===== config.mk =====
export PLATFORM = asap7
export DESIGN_NAME = id_hazard_ctrl_flat
export DESIGN_NICKNAME = d
export VERILOG_FILES = /design/src/rtl/id_hazard_if.sv /design/src/rtl/id_hazard_ctrl.sv /design/src/flat_wrapper.sv
export SDC_FILE = /design/constraint.sdc
export NUM_CORES = 1
export LEC_CHECK = 0
export ABC_CLOCK_PERIOD_IN_PS = 270
export BUFFER_PORTS_ARGS = -buffer_cell BUFx2_ASAP7_75t_R
export CAP_MARGIN = 20
export CELL_PAD_IN_SITES_DETAIL_PLACEMENT = 0
export CELL_PAD_IN_SITES_GLOBAL_PLACEMENT = 1
export CORE_MARGIN = 1
export CORE_UTILIZATION = 35
export CORNER = BC
export DETAILED_ROUTE_END_ITERATION = 6
export PLACE_DENSITY_LB_ADDON = 0.1
export SETUP_SLACK_MARGIN = 30.0
export SLEW_MARGIN = 40
export SYNTH_ARGS = -nofsm -noshare
export SYNTH_HDL_FRONTEND = slang
export SYNTH_SLANG_ARGS = --single-unit

===== constraint.sdc =====
# times in ps, capacitances in fF
create_clock -name clk -period 270 [get_ports clk]
set_input_delay 27 -clock clk [delete_from_list [all_inputs] [get_ports clk]]
set_output_delay 27 -clock clk [all_outputs]
set_load 0.5 [all_outputs]

===== src/rtl/id_hazard_if.sv =====
// Decode-stage hazard bus: ID/EX hazard inputs in, pipeline sequencing controls and statistics out.
interface id_hazard_if #(parameter int CNT_W = 32);
  logic [4:0]       id_rs1_addr;
  logic [4:0]       id_rs2_addr;
  logic [4:0]       ex_rd_addr;
  logic             ex_mem_read;
  logic             ex_branch_taken;
  logic             imem_busy;
  logic             dmem_busy;
  logic             pc_write;
  logic             ifid_write;
  logic             ifid_flush;
  logic             ctrl_flush;
  logic             pipe_freeze;
  logic [1:0]       state;
  logic             mem_timeout;
  logic [CNT_W-1:0] stall_cycles;
  logic [CNT_W-1:0] flush_count;

  modport master (
    output id_rs1_addr, id_rs2_addr, ex_rd_addr, ex_mem_read, ex_branch_taken,
           imem_busy, dmem_busy,
    input  pc_write, ifid_write, ifid_flush, ctrl_flush, pipe_freeze,
           state, mem_timeout, stall_cycles, flush_count
  );

  modport slave (
    input  id_rs1_addr, id_rs2_addr, ex_rd_addr, ex_mem_read, ex_branch_taken,
           imem_busy, dmem_busy,
    output pc_write, ifid_write, ifid_flush, ctrl_flush, pipe_freeze,
           state, mem_timeout, stall_cycles, flush_count
  );
endinterface


===== src/rtl/id_hazard_ctrl.sv =====
// Hazard controller around decode: load-use stalls, redirect flushes, memory-wait freezes, stats.
module id_hazard_ctrl #(
  parameter int BRANCH_PENALTY = 1,
  parameter int MEM_TIMEOUT    = 255,
  parameter int CNT_W          = 32
) (
  input logic         clk,
  input logic         rst,
  id_hazard_if.slave  hz
);
  localparam int PW = (BRANCH_PENALTY > 1) ? $clog2(BRANCH_PENALTY) : 1;
  localparam int BW = (MEM_TIMEOUT > 1) ? $clog2(MEM_TIMEOUT + 1) : 1;
  localparam logic [PW-1:0] PEN_LD = PW'(BRANCH_PENALTY - 1);
  localparam logic [BW-1:0] MT     = BW'(MEM_TIMEOUT);

  typedef enum logic [1:0] {RUN = 2'd0, MEM_WAIT = 2'd1, FLUSH = 2'd2} st_t;

  st_t              state_q, state_nxt;
  logic [PW-1:0]    pen_q, pen_nxt;
  logic [BW-1:0]    busy_q, busy_inc;
  logic             to_q;
  logic [CNT_W-1:0] stall_q, flush_q;
  logic             busy, lu, redir;
  logic             pc_we, ifid_we, ifid_fl, ctrl_fl, freeze;

  assign busy = hz.imem_busy | hz.dmem_busy;
  assign lu   = hz.ex_mem_read && (hz.ex_rd_addr != 5'd0) &&
                ((hz.ex_rd_addr == hz.id_rs1_addr) || (hz.ex_rd_addr == hz.id_rs2_addr));
  assign busy_inc = (busy_q == MT) ? busy_q : busy_q + 1'b1;

  // Priority: reset > busy > pending flush > redirect > load-use > normal.
  always_comb begin
    pc_we     = 1'b1;
    ifid_we   = 1'b1;
    ifid_fl   = 1'b0;
    ctrl_fl   = 1'b0;
    freeze    = 1'b0;
    redir     = 1'b0;
    state_nxt = state_q;
    pen_nxt   = pen_q;
    if (!rst) begin
      pc_we   = 1'b0;
      ifid_we = 1'b0;
      ifid_fl = 1'b1;
      ctrl_fl = 1'b1;
    end else if (busy) begin
      pc_we   = 1'b0;
      ifid_we = 1'b0;
      freeze  = 1'b1;
      if (state_q == RUN) state_nxt = MEM_WAIT;
    end else if (state_q == FLUSH) begin
      ifid_fl = 1'b1;
      ctrl_fl = 1'b1;
      pen_nxt = pen_q - 1'b1;
      if (pen_q == PW'(1)) state_nxt = RUN;
    end else if (hz.ex_branch_taken) begin
      ifid_fl = 1'b1;
      ctrl_fl = 1'b1;
      redir   = 1'b1;
      if (BRANCH_PENALTY > 1) begin
        pen_nxt   = PEN_LD;
        state_nxt = FLUSH;
      end else begin
        state_nxt = RUN;
      end
    end else if (lu) begin
      pc_we     = 1'b0;
      ifid_we   = 1'b0;
      ctrl_fl   = 1'b1;
      state_nxt = RUN;
    end else begin
      state_nxt = RUN;
    end
  end

  always_ff @(posedge clk) begin
    if (!rst) begin
      state_q <= RUN;
      pen_q   <= '0;
      busy_q  <= '0;
      to_q    <= 1'b0;
      stall_q <= '0;
      flush_q <= '0;
    end else begin
      state_q <= state_nxt;
      pen_q   <= pen_nxt;
      busy_q  <= busy ? busy_inc : '0;
      if (busy && (busy_inc == MT)) to_q <= 1'b1;
      if (!pc_we && (stall_q != '1)) stall_q <= stall_q + 1'b1;
      if (redir && (flush_q != '1))  flush_q <= flush_q + 1'b1;
    end
  end

  assign hz.pc_write     = pc_we;
  assign hz.ifid_write   = ifid_we;
  assign hz.ifid_flush   = ifid_fl;
  assign hz.ctrl_flush   = ctrl_fl;
  assign hz.pipe_freeze  = freeze;
  assign hz.state        = state_q;
  assign hz.mem_timeout  = to_q;
  assign hz.stall_cycles = stall_q;
  assign hz.flush_count  = flush_q;
endmodule


===== src/flat_wrapper.sv =====
// flat-port wrapper written by rule: the top's interface ports become plain ports
module id_hazard_ctrl_flat 
#(
  parameter int BRANCH_PENALTY = 1,
  parameter int MEM_TIMEOUT    = 255,
  parameter int CNT_W          = 32
)
  (clk, rst, hz_id_rs1_addr, hz_id_rs2_addr, hz_ex_rd_addr, hz_ex_mem_read, hz_ex_branch_taken, hz_imem_busy, hz_dmem_busy, hz_pc_write, hz_ifid_write, hz_ifid_flush, hz_ctrl_flush, hz_pipe_freeze, hz_state, hz_mem_timeout, hz_stall_cycles, hz_flush_count);
  id_hazard_if #(.CNT_W(CNT_W)) hz_i ();
  input logic clk;
  input logic rst;
  input wire logic [$bits(hz_i.id_rs1_addr)-1:0] hz_id_rs1_addr;
  input wire logic [$bits(hz_i.id_rs2_addr)-1:0] hz_id_rs2_addr;
  input wire logic [$bits(hz_i.ex_rd_addr)-1:0] hz_ex_rd_addr;
  input wire logic [$bits(hz_i.ex_mem_read)-1:0] hz_ex_mem_read;
  input wire logic [$bits(hz_i.ex_branch_taken)-1:0] hz_ex_branch_taken;
  input wire logic [$bits(hz_i.imem_busy)-1:0] hz_imem_busy;
  input wire logic [$bits(hz_i.dmem_busy)-1:0] hz_dmem_busy;
  output wire logic [$bits(hz_i.pc_write)-1:0] hz_pc_write;
  output wire logic [$bits(hz_i.ifid_write)-1:0] hz_ifid_write;
  output wire logic [$bits(hz_i.ifid_flush)-1:0] hz_ifid_flush;
  output wire logic [$bits(hz_i.ctrl_flush)-1:0] hz_ctrl_flush;
  output wire logic [$bits(hz_i.pipe_freeze)-1:0] hz_pipe_freeze;
  output wire logic [$bits(hz_i.state)-1:0] hz_state;
  output wire logic [$bits(hz_i.mem_timeout)-1:0] hz_mem_timeout;
  output wire logic [$bits(hz_i.stall_cycles)-1:0] hz_stall_cycles;
  output wire logic [$bits(hz_i.flush_count)-1:0] hz_flush_count;
  assign hz_i.id_rs1_addr = hz_id_rs1_addr;
  assign hz_i.id_rs2_addr = hz_id_rs2_addr;
  assign hz_i.ex_rd_addr = hz_ex_rd_addr;
  assign hz_i.ex_mem_read = hz_ex_mem_read;
  assign hz_i.ex_branch_taken = hz_ex_branch_taken;
  assign hz_i.imem_busy = hz_imem_busy;
  assign hz_i.dmem_busy = hz_dmem_busy;
  assign hz_pc_write = hz_i.pc_write;
  assign hz_ifid_write = hz_i.ifid_write;
  assign hz_ifid_flush = hz_i.ifid_flush;
  assign hz_ctrl_flush = hz_i.ctrl_flush;
  assign hz_pipe_freeze = hz_i.pipe_freeze;
  assign hz_state = hz_i.state;
  assign hz_mem_timeout = hz_i.mem_timeout;
  assign hz_stall_cycles = hz_i.stall_cycles;
  assign hz_flush_count = hz_i.flush_count;
  id_hazard_ctrl #(.BRANCH_PENALTY(BRANCH_PENALTY), .MEM_TIMEOUT(MEM_TIMEOUT), .CNT_W(CNT_W)) u_core (.clk(clk), .rst(rst), .hz(hz_i));
endmodule

* Word-level counts from Yosys, hierarchy flattened
Index checks and enable logic that the tools add are counted.
Cells by class: $add $sub $neg 4, reductions and logical operators 12, bitwise gates (word level) 2, multiplexer cells 24, equality and inequality tests 9
Operator list (count):
- adder 32 x 1 -> 32 bit (second input constant) | 2
- != test 32 bit (second input constant) | 2
- 2-to-1 mux 1 bit | 19
- equality test 8 bit (second input constant) | 2
- equality test 5 bit | 2
- adder 8 x 1 -> 8 bit (second input constant) | 1
- 2-to-1 mux 2 bit | 4
- 2-to-1 mux 8 bit | 1
- AND reduction 2 bit | 3
- logical AND 1 bit | 5
- nonzero test 5 bit | 1
- != test 3 x 1 -> 1 bit (second input constant) | 1
- equality test 2 bit (second input constant) | 1
- zero test 2 bit | 1
- != test 2 bit (second input constant) | 1
- zero test 1 bit | 1
- logical OR 1 bit | 1
- NOT 1 bit | 1
- bitwise OR 1 bit | 1
- subtractor 1 bit (second input constant) | 1
Word-level totals: output and inout bits 72, logic and storage cells 57, register bits 76

* Longest topological paths before layout
Gate-level depths: netlist (run 1).
word-level depth 10, gate-level depth with buffers 8

* Worst setup path after synthesis (run 1)
No wires, ideal clock.
kind reg2reg, start point register u_core.stall_q[10] (netlist: u_core.hz.stall_cycles[10]), end point register u_core.stall_q[23] (netlist: u_core.hz.stall_cycles[23]), buffers on the path 2, arrival 232.8 ps, slack 22.1 ps, setup time 15.1 ps, cell stages (with the launch flop) 9, cells stage by stage DFFHQNx1 > OR4x1 > OR5x1 > OR2x2 > BUFx4f > NOR3x1 > BUFx3 > OA31x2 > OA21x2
Between the ends: word-level cells in the longest chain between the ends 2
RTL lines:
- start, declared | RTL line id_hazard_ctrl.sv:22 | logic [CNT_W-1:0] stall_q, flush_q;
- start signal, assigned | RTL line id_hazard_ctrl.sv:89 | if (!pc_we && (stall_q != '1)) stall_q <= stall_q + 1'b1;
- parallel branches: the longest is 2 deep, another holds adder 32 x 1 -> 32 bit
Several ways; the timed one is not identified. A chain may end at the register's enable or synchronous reset.

* Worst setup path in the final report (run 1)
start point register u_core.flush_q[27] (netlist: u_core.hz.flush_count[27]), end point register u_core.flush_q[5] (netlist: u_core.hz.flush_count[5])
Between the ends: word-level cells in the longest chain between the ends 2
RTL lines:
- start, declared | RTL line id_hazard_ctrl.sv:22
- start signal, assigned | RTL line id_hazard_ctrl.sv:90 | if (redir && (flush_q != '1)) flush_q <= flush_q + 1'b1;
- != test 32 bit | RTL line id_hazard_ctrl.sv:90
- logical AND 1 bit | RTL line id_hazard_ctrl.sv:90
No other way between the ends.

==> results.md, run 1 <==
- Top flip-flop cell by instance count after synthesis: DFFHQNx1_ASAP7_75t_R
- Type of the worst setup path: reg -> reg
- First-pass detailed-route iteration total: 3
- Peak per-stage delay on the critical path: 47 ps
- Setup repair after global routing missed its margin: yes
- Worst-path cell chain: OR4x1, OR5x1, NOR3x1, OR4x1, XNOR2x2, AND2x2
- Share of layout cells above drive strength 1: 39.6%
- First-pass GRT wire length: 2.12 mm
- Layout Cells excl Fill: 684
- Die outline area: 230 um^2
- Overall global routing resource usage: 7.15%
- Most frequent standard cell in the layout excluding fill and tap cells: BUFx2_ASAP7_75t_R
- Synthesized-area fraction occupied by and/or/nand/nor cells: 31.0%
- TNS Setup: 0 ps
- Wirelength per Cell: 1.95 um
- Max Freq: 4230 MHz
- Vias: 4,667
- CTS clk-pin slew, worst paths: 17 ps
- Total of flip-flops plus latches after synthesis: 74
- Total placed cells including tap cells: 666
- Worst path top cell family by delay: simple AND/OR/NAND/NOR gates
- Ys async rst share: 0%
- Routed via count divided by cell count: 6.82
- Critical Path Source Type: flip-flop
- Number of sinks handled by clock tree synthesis: 74
- Type of destination of the critical path: flip-flop
- Via count of the first global-routing pass: 4,452
- Port Buf Inserts: 91
- Footprint of the flip-flops and latches: 21.6 um^2
- Number of unique standard cell types used by synthesis: 32
- Final setup fails: 0
- Hold buffer count at CTS: 0
- Cells on Worst Hold Path: 3
- CTS tree: done
- Total I/O pin count: 93
- Sequential fraction of the synthesis area: 35.6%
- Count of nets left with antenna violations after detail routing: 0
- Ranking of synthesized cells by area: DFFHQNx1_ASAP7_75t_R 36%, OR3x1_ASAP7_75t_R 6.2%, INVx1_ASAP7_75t_R 5.9%
- Power density normalized to cell area: 10,800 mW/mm^2
- Core Rows: 48
- Maximum vdd ir drop: 0.00334 V
- XOR/XNOR Fraction of Synth Area: 5.56%
- Footprint of the multi-input gates: 33.4 um^2
- Arrival time of the worst setup path: 277 ps
- Final hold viol count: 0
- Most frequent cells in the layout: 95 x BUFx2_ASAP7_75t_R, 82 x INVx1_ASAP7_75t_R, 74 x DFFHQNx1_ASAP7_75t_R, 40 x OR3x1_ASAP7_75t_R, 29 x OR4x1_ASAP7_75t_R
- Post-Route Skew: 3.01 ps
- Path category of the worst min-delay check: in -> reg
- Largest driver fanout on the critical path: 9
- Dominant combinational cell family by area after synthesis: simple AND/OR/NAND/NOR gates
- Skew-Pair Late Insertion Delay: 47 ps
- Largest net degree at the start of global routing: 34
- Total inserted antenna cells: 0
- Initial Util: 35.6%
- Actual transition at the worst max-transition pin: 73.9 ps
- Overall die height: 15.2 um
- Crit. path cell count: 6
- Relative slew margins: 76.9%
- Overall routed net length: 1.34 mm
- Average size of a mapped cell: 0.124 um^2
- Critical Path RT: 311 ps
- Synth warn: 1
- Area of the core: 170 um^2
- Total leakage power: 46.4 nW
- Minimum clock period: 236 ps
- Max-slew violations: 0
- Cell at the root of the clock tree: BUFx4_ASAP7_75t_R
- # fillers: 919
- Layout area overhead: 17.7%
- Drt initial violations: 106
- Top cell type by total area after synthesis: DFFHQNx1_ASAP7_75t_R
- Synthesized-area fraction occupied by adder cells: 0%
- Worst path slowest cell: DFFHQNx1_ASAP7_75t_R
- R2r worst-path depth: 6
- Status: complete, no violations
- Count of unresolved DRC violations after routing: 0
- Most common cell type on the critical path: OR4x1_ASAP7_75t_R
- Total CTS buffers: 9
- Worst R2R Setup Slack: 34 ps
- Post-Synthesis Net Count: 511
- Syn Inst Count: 490
- Clk buf depth: 2
- Total global routing overflow: 0
- H-tree levels: 3
- Synth Cell Area: 60.6 um^2
- Compound-cell area share of the yosys netlist: 18.1%
- CP bufs+invs: 0
- Max capacitance violation total: 0
- Net count of the finished layout: 604
- Final Cycle Share: 87.5%
- Fraction of post-synthesis cell area in the top cell type by area: 35.6%
- HPWL Detailed: 974 um
- Die outline width: 15.2 um
- Final RePlAce weighted congestion: 0.545
==> flip-flops by register name, indices dropped and copies added (netlist names) <==
register                cells
u_core.hz.stall_cycles     32
u_core.hz.state             1
u_core.hz.flush_count      32
u_core.hz.mem_timeout       1
u_core.busy_q               8
==> report_power, final <==
group	total, mW	leakage (nW)	internal [mW]	switching, mW
combinational	0.0537	32.8	0.0258	0.0278
clock	0.297	1.36	0.150	0.147
sequential	0.419	12.2	0.415	0.00440
total	0.770	46.4	0.591	0.180
==> per-layer routing <==
layer | track usage [%] | vias up | wire length, um
M4 | 2.74 | 55 | 118
M5 | 2.85 | 0 | 51
M7 | 0 | - | 0
M6 | 0 | 0 | 0
M1 | - | 1876 | -
M2 | 15.4 | 2507 | 532
M3 | 14.0 | 229 | 634
==> final cells by class <==
| type | count | share of cell area, % |
|---|---|---|
| Clock buffer | 15 | 2.35 |
| Inverter | 82 | 5.03 |
| Clock inverter | 1 | 0.102 |
| Tie cell | 1 | 0.0613 |
| Tap cell | 96 | 3.92 |
| Timing Repair Buffer | 109 | 11.5 |
| Multi-Input combinational cell | 306 | 46.8 |
| Sequential cell | 74 | 30.2 |
==> worst paths after layout <==
check	start	to
hold reg to reg	u_core.hz.mem_timeout$_SDFFE_PN0P_	u_core.hz.mem_timeout$_SDFFE_PN0P_
setup reg to reg	u_core.hz.flush_count[27]$_SDFFE_PN0P_	u_core.hz.flush_count[5]$_SDFFE_PN0P_
hold / removal	hz_dmem_busy	u_core.hz.state[0]$_SDFFE_PN0P_
setup / recovery	u_core.hz.flush_count[27]$_SDFFE_PN0P_	u_core.hz.flush_count[5]$_SDFFE_PN0P_
==> through the flow <==
step	hold slack, ps	power [mW]	cell area [um^2]	utilization (%)	setup slack [ps]
after floorplan	35.3	0.472	60.7	-	23.9
after global placement	37.0	0.489	69.3	40.7	7.60
after detailed placement	36.8	0.489	69.3	40.7	5.53
after CTS	7.74	0.775	71.3	41.9	31.1
after global routing	8.70	0.791	71.4	42.0	26.0
final	9.68	0.770	71.4	42.0	33.7
==> synthesized netlist by cell type, types with 14 or more instances <==
cell                  number
AND5x1_ASAP7_75t_R        14
AND3x1_ASAP7_75t_R        27
OAI21x1_ASAP7_75t_R       18
NOR2x1_ASAP7_75t_R        20
INVx1_ASAP7_75t_R         82
OR2x2_ASAP7_75t_R         14
OR4x1_ASAP7_75t_R         29
BUFx2_ASAP7_75t_R         22
OR3x1_ASAP7_75t_R         43
DFFHQNx1_ASAP7_75t_R      74
AND2x2_ASAP7_75t_R        24
AO21x1_ASAP7_75t_R        14
==> logic make-up (layout without fill, tap and decap cells) <==
family / count (synthesis) / in the layout
and+or+nand+nor: 199 / 200
other: 1 / 1
buffers and inverters: 110 / 207
xor gates and xnor gates: 21 / 21
AOI/OAI and AO/OA: 85 / 85
DFF: 74 / 74
==> repair_timing <==
action,4_1_cts,5_1_grt
setup buffers,0,1
gates resized for setup,3,2
gates cloned,1,0
setup endpoints to repair,25,28
pin swaps,1,1
==> tightest hold or removal path, cell delays in order <==
cell                delay [ps]
BUFx2_ASAP7_75t_R           12
NOR2x1_ASAP7_75t_R          18
NOR2x1_ASAP7_75t_R          10
(Power assumes the default switching activity.)
==> inputs of run 2 (changes only) <==
ABC_CLOCK_PERIOD_IN_PS = 291   (was 270)
BUFFER_PORTS_ARGS = -buffer_cell BUFx4_ASAP7_75t_R   (was -buffer_cell BUFx2_ASAP7_75t_R)
clock period = 291 ps   (was 270 ps; I/O delays follow)
==> results.md, run 2 (synthesis gave the netlist of run 1 again) <==
- Status: complete, no violations
- Peak per-stage delay on the critical path: 48 ps (about the same)
- Critical Path Source Type: flip-flop
- Final setup fails: 0 (unchanged)
- Overall die height: 15.2 um (unchanged)
- Die outline area: 230 um^2 (unchanged)
- Post-Route Skew: 3.03 ps (+0.0177 ps)
- Port Buf Inserts: 91 (unchanged)
- Total global routing overflow: 0 (unchanged)
- Core Rows: 48 (unchanged)
- Initial Util: 35.6% (unchanged)
- H-tree levels: 3 (unchanged)
- Total I/O pin count: 93 (unchanged)
- Count of nets left with antenna violations after detail routing: 0 (unchanged)
- Path category of the worst min-delay check: in -> reg
- First-pass detailed-route iteration total: 4 (+1)
- Max Freq: 3970 MHz (-6.3%)
- Type of the worst setup path: reg -> reg
- CP bufs+invs: 2 (+2)
- Clk buf depth: 2 (unchanged)
- Minimum clock period: 252 ps (+15.9 ps)
- Routed via count divided by cell count: 6.73 (-1.3%)
- # fillers: 918 (-0.11%)
- Most frequent standard cell in the layout excluding fill and tap cells: BUFx4_ASAP7_75t_R
- Net count of the finished layout: 597 (-1.2%)
- Area of the core: 170 um^2 (unchanged)
- Drt initial violations: 88 (-17%)
- Total CTS buffers: 9 (unchanged)
- Cell Area, Placed: 71.3 um^2 (+2.9%)
- Final RePlAce weighted congestion: 0.543 (-0.28%)
- Max capacitance violation total: 0 (unchanged)
- Worst path top cell family by delay: simple AND/OR/NAND/NOR gates
- Vias: 4,544 (-2.6%)
- Wirelength per Cell: 1.97 um (+0.73%)
- Arrival time of the worst setup path: 292 ps (+15 ps)
- Max-slew violations: 0 (unchanged)
- Skew-Pair Late Insertion Delay: 47 ps (about the same)
- Via count of the first global-routing pass: 4,345 (-2.4%)
- Final Hold Slack: 14.3 ps (+4.62 ps)
- Critical Path RT: 331 ps (+20 ps)
- Largest net degree at the start of global routing: 71 (+110%)
- Cell at the root of the clock tree: BUFx4_ASAP7_75t_R
- Worst-path cell chain: OR4x1, OR5x1, OR2x2, BUFx3, NOR3x1, BUFx4f, OR3x1, AND3x1
- Count of unresolved DRC violations after routing: 0 (unchanged)
- Total inserted antenna cells: 0 (unchanged)
- First-pass GRT wire length: 2.07 mm (-2.3%)
- Worst path slowest cell: DFFHQNx1_ASAP7_75t_R
- HPWL Detailed: 955 um (-2.0%)
- Most frequent cells in the layout: 100 x BUFx4_ASAP7_75t_R, 82 x INVx1_ASAP7_75t_R, 74 x DFFHQNx1_ASAP7_75t_R, 43 x OR3x1_ASAP7_75t_R, 29 x OR4x1_ASAP7_75t_R
- Grt M2 use: 15.4% (-0.017 points)
- Power density normalized to cell area: 9470 mW/mm^2 (-12%)
- Most used routing layer in global routing: M2
- TNS Setup: 0 ps (unchanged)
- Layout area overhead: 20.6%
- Overall routed net length: 1.33 mm (-0.60%)
- Largest driver fanout on the critical path: 14 (+5)
- Final Cycle Share: 86.7% (-0.85 points)
- CTS clk-pin slew, worst paths: 17 ps (about the same)
- Total leakage power: 48.4 nW (+4.3%)
- Actual transition at the worst max-transition pin: 87.6 ps (+13.7 ps)
- Global-route M3 utilization: 13.7% (-0.32 points)
- Number of sinks handled by clock tree synthesis: 74 (unchanged)
- M4 capacity usage during global routing: 2.67% (-0.069 points)
- Hold buffer count at CTS: 0 (unchanged)
- Setup repair after global routing missed its margin: yes
- Relative slew margins: 72.6% (-4.3 points)
- Die outline width: 15.2 um (unchanged)
- Final hold viol count: 0 (unchanged)
- Overall global routing resource usage: 7.00% (-0.14 points)
- Summed area of non-filler cells in the final layout: 73.1 um^2 (+2.5%)
- CTS tree: done
- Maximum vdd ir drop: 0.00295 V (-12%)
- Share of layout cells above drive strength 1: 38.2% (-1.5 points)
- Type of destination of the critical path: flip-flop
## run 2: cell types whose count changed in the layout (fill, tap and decap cells not counted), sizes merged
cell,before,now
INV,83,84
BUF,124,114
## run 2: final cells by class
type / instances / area [um^2] / share of cell area, %
multi-input cells: 306 / 33.3 / 45.5
flip-flops and latches: 74 / 21.6 / 29.5
repair buffers: 102 / 10.4 / 14.2
inverters: 82 / 3.59 / 4.90
well taps: 96 / 2.80 / 3.83
clock buffers: 12 / 1.34 / 1.83
clock inverters: 2 / 0.146 / 0.199
tie cells: 1 / 0.0437 / 0.0598
## run 2: final timing paths
check	start	to	slack (ps)	depth (start not counted)
setup / recovery	u_core.hz.stall_cycles[9]$_SDFFE_PN0P_	u_core.hz.stall_cycles[13]$_SDFFE_PN0P_	39	8
hold / removal	hz_dmem_busy	u_core.hz.state[0]$_SDFFE_PN0P_	14	3
setup reg to reg	u_core.hz.stall_cycles[9]$_SDFFE_PN0P_	u_core.hz.stall_cycles[13]$_SDFFE_PN0P_	39	8
hold reg to reg	u_core.hz.mem_timeout$_SDFFE_PN0P_	u_core.hz.mem_timeout$_SDFFE_PN0P_	37	1
## run 2: routing by layer
layer	vias to the layer above	wire, um
M1	1860	-
M2	2397	543
M3	230	631
M4	57	111
M5	0	43
M6	0	0
M7	-	0
## run 2: worst register-to-register path: stages (launching register included)
cell and delay, ps:
DFFHQNx1_ASAP7_75t_R 48, OR4x1_ASAP7_75t_R 37, OR5x1_ASAP7_75t_R 37, OR2x2_ASAP7_75t_R 24, BUFx3_ASAP7_75t_R 21, NOR3x1_ASAP7_75t_R 16
BUFx4f_ASAP7_75t_R 23, OR3x1_ASAP7_75t_R 20, AND3x1_ASAP7_75t_R 19
## run 2: power breakdown
| group | total [mW] | internal [mW] | switching, mW |
|---|---|---|---|
| logic | 0.0550 | 0.0295 | 0.0254 |
| registers | 0.389 | 0.385 | 0.00415 |
| clock network | 0.249 | 0.113 | 0.136 |
| total | 0.693 | 0.528 | 0.165 |
## run 2: repair_timing
item / in CTS / in global routing
pin swaps: 0 / 2
cloned: 0 / 1
setup endpoints to repair: 6 / 16
resized for setup: 1 / 2
setup buffers: 0 / 2
## run 2: metrics by stage
stage	setup slack, ps	instances	utilization, %	power, mW
floorplan	43.1	490	-	0.438
global placement	28.6	658	41.9	0.459
detailed placement	26.7	658	41.9	0.459
CTS	33.5	672	42.8	0.698
global route	28.3	675	43.0	0.711
finish	38.8	675	43.0	0.693
==> inputs of run 3 (changes only) <==
CELL_PAD_IN_SITES_DETAIL_PLACEMENT = 1   (was 0)
CELL_PAD_IN_SITES_GLOBAL_PLACEMENT = 2   (was 1)
CORE_MARGIN = 2   (was 1)
GPL_TIMING_DRIVEN = 0   (was unset)
==> results.md, run 3 (synthesis gave the netlist of run 1 again) <==
- Crit path to: u_core.hz.stall_cycles[13]$_SDFFE_PN0P_
- Largest driver fanout on the critical path: 10 (-4)
- Path category of the worst min-delay check: in -> reg
- First-pass detailed-route iteration total: 4 (unchanged)
- Status: complete, no violations
- Total I/O pin count: 93 (unchanged)
- Power density normalized to cell area: 9890 mW/mm^2 (+4.4%)
- Final RePlAce weighted congestion: 0.550 (+1.2%)
- Total global routing overflow: 0 (unchanged)
- CTS tree: done
- Peak per-stage delay on the critical path: 43 ps (-5 ps)
- Max-slew violations: 0 (unchanged)
- Relative slew margins: 82.2% (+9.6 points)
- Critical Path RT: 331 ps (about the same)
- Port Buf Inserts: 90 (-1.1%)
- Total leakage power: 50.3 nW (+3.9%)
- Maximum vdd ir drop: 0.00298 V (+1.2%)
- Capture instance of the worst register-to-register path: u_core.hz.stall_cycles[13]$_SDFFE_PN0P_
- Type of the worst setup path: reg -> reg
- Grt M2 use: 14.5% (-0.90 points)
- Overall routed net length: 1.63 mm (+23%)
- Net switching power figure: 0.170 mW (+3.2%)
- Most frequent cells in the layout: 99 x BUFx4_ASAP7_75t_R, 81 x INVx1_ASAP7_75t_R, 73 x DFFHQNx1_ASAP7_75t_R, 43 x OR3x1_ASAP7_75t_R, 29 x OR4x1_ASAP7_75t_R
- Layout area overhead: 23.4%
- Overall die height: 17.2 um (+13%)
- Global-route M3 utilization: 12.5% (-1.1 points)
- Number of sinks handled by clock tree synthesis: 74 (unchanged)
- Max Freq: 3920 MHz (-1.3%)
- Final setup fails: 0 (unchanged)
- CTS clk-pin slew, worst paths: 17 ps (about the same)
- First-pass GRT wire length: 2.51 mm (+21%)
- HPWL Detailed: 1.25 mm (+31%)
- Share of layout cells above drive strength 1: 40.6% (+2.4 points)
- Via count of the first global-routing pass: 4,656 (+7.2%)
- TNS Setup: 0 ps (unchanged)
- Die outline width: 17.2 um (+13%)
- Hold buffer count at CTS: 0 (unchanged)
- M4 routed wirelength: 162 um (+46%)
- Final hold viol count: 0 (unchanged)
- Arrival time of the worst setup path: 296 ps (+4 ps)
- Type of destination of the critical path: flip-flop
- Total inserted antenna cells: 0 (unchanged)
- Crit. Startpoint: u_core.hz.stall_cycles[11]$_SDFFE_PN0P_
- Wirelength per Cell: 2.35 um (+19%)
- Relative contribution of the clock network to total power: 39.4% (+3.5 points)
- Final Hold Slack: 17.5 ps (+3.19 ps)
- Worst R2R Start: u_core.hz.stall_cycles[11]$_SDFFE_PN0P_
- M4 capacity usage during global routing: 3.36% (+0.69 points)
- Drt initial violations: 112 (+27%)
- Count of unresolved DRC violations after routing: 0 (unchanged)
- R2r worst-path depth: 8 (unchanged)
- Die outline area: 294 um^2 (+28%)
- Int Power: 0.569 mW (+7.9%)
- Net count of the finished layout: 615 (+3.0%)
- Worst-path cell chain: OR4x1, OR5x1, OR2x2, BUFx4f, NOR3x1, BUFx3, OR3x1, AND3x1
- Most frequent standard cell in the layout excluding fill and tap cells: BUFx4_ASAP7_75t_R
- Count of nets left with antenna violations after detail routing: 0 (unchanged)
- Routed via count divided by cell count: 6.86 (+1.9%)
- Setup repair after global routing missed its margin: yes
- Most used routing layer in global routing: M2
- # fillers: 1,134 (+24%)
- Final Cycle Share: 87.8% (+1.1 points)
- Minimum clock period: 255 ps (+3.25 ps)
- Post-Route Skew: 3.79 ps (+0.764 ps)
- Length of routed M3 wiring: 733 um (+16%)
- Switching share of power: 23.0% (-0.79 points)
- Initial Util: 35.8% (+0.15 points)
- H-tree levels: 3 (unchanged)
- Proportion of power drawn by flip-flops and latches: 52.6% (-3.6 points)
- Max capacitance violation total: 0 (unchanged)
- Worst path slowest cell: DFFHQNx1_ASAP7_75t_R
- Worst R2R Setup Slack: 36 ps (-3 ps)
- Cell at the root of the clock tree: BUFx4_ASAP7_75t_R
- Actual transition at the worst max-transition pin: 57.0 ps (-30.7 ps)
- Skew-Pair Late Insertion Delay: 48 ps (about the same)
- Critical Path Source Type: flip-flop
- Total CTS buffers: 9 (unchanged)
- Share of total power in combinational logic: 8.0% (about the same)
- Clk buf depth: 2 (unchanged)
- Core Rows: 48 (unchanged)
- Overall global routing resource usage: 6.62% (-0.38 points)
- Largest net degree at the start of global routing: 12 (-83%)
- Vias: 4,767 (+4.9%)
- Length of routed wiring on M2: 692 um (+27%)
- Area of the core: 169 um^2 (-0.41%)
[run 3: cell count changes in the layout (fill, tap and decap cells not counted), sizes merged]
cell	delta
BUF	+23
INV	-2
OR3	-1
[run 3: metal layers]
layer  vias to the layer above  share of wire (%)
M5                           0                2.6
M6                           0                  0
M3                         209                 45
M1                        1896                  -
M7                           -                  0
M2                        2610                 42
M4                          52                9.9
[run 3: final cells by class]
type / count / area, um^2 / area share, %
Sequential cell: 74 / 21.6 / 28.9
Tap cell: 96 / 2.80 / 3.74
Timing Repair Buffer: 93 / 9.45 / 12.6
Inverter: 82 / 3.60 / 4.81
Clock buffer: 16 / 1.88 / 2.51
Buffer: 28 / 2.32 / 3.10
Multi-Input combinational cell: 305 / 33.1 / 44.3
Tie cell: 1 / 0.0437 / 0.0585
[run 3: power groups by stage]
stage | registers (mW) | logic (mW) | clock network (mW)
floorplan | 0.403 | 0.0351 | 0
global placement | 0.403 | 0.0595 | 0
detailed placement | 0.404 | 0.0600 | 0
CTS | 0.389 | 0.0602 | 0.296
global route | 0.389 | 0.0625 | 0.307
finish | 0.389 | 0.0595 | 0.291
[run 3: worst min path at each step]
stage                                         endpoint  slack, ps  cells after the start                          startpoint
global placement    u_core.hz.mem_timeout$_SDFFE_PN0P_         36                      1  u_core.hz.mem_timeout$_SDFFE_PN0P_
detailed placement  u_core.hz.mem_timeout$_SDFFE_PN0P_         37                      1  u_core.hz.mem_timeout$_SDFFE_PN0P_
global route           u_core.hz.state[0]$_SDFFE_PN0P_         16                      3                        hz_dmem_busy
finish                 u_core.hz.state[0]$_SDFFE_PN0P_         17                      3                        hz_dmem_busy
CTS                    u_core.hz.state[0]$_SDFFE_PN0P_         15                      3                        hz_dmem_busy
floorplan           u_core.hz.mem_timeout$_SDFFE_PN0P_         35                      1  u_core.hz.mem_timeout$_SDFFE_PN0P_
[run 3: what timing repair did]
item	in CTS	in global routing
pin swaps	0	1
gates resized for setup	2	2
setup buffers	3	0
endpoints found under the hold margin	0	0
endpoints found under the setup margin	14	7
[run 3: worst max-delay path, delay by kind of cell (launching register included)]
family	cells	cell delay, ps
flip-flops	1	43
AND/OR/NAND/NOR	6	157
buffers and inverters	2	43
[run 3: stage by stage]
stage	util [%]	instances	worst slack [ps]	cell area (um^2)	total power, mW
2_1_floorplan	-	490	43.1	60.6	0.438
3_3_place_gp	42.9	676	22.1	72.6	0.463
3_5_place_dp	42.9	676	22.7	72.6	0.463
4_1_cts	44.2	695	32.0	74.8	0.745
5_1_grt	44.2	695	28.6	74.8	0.758
6_report	44.2	695	35.6	74.8	0.740
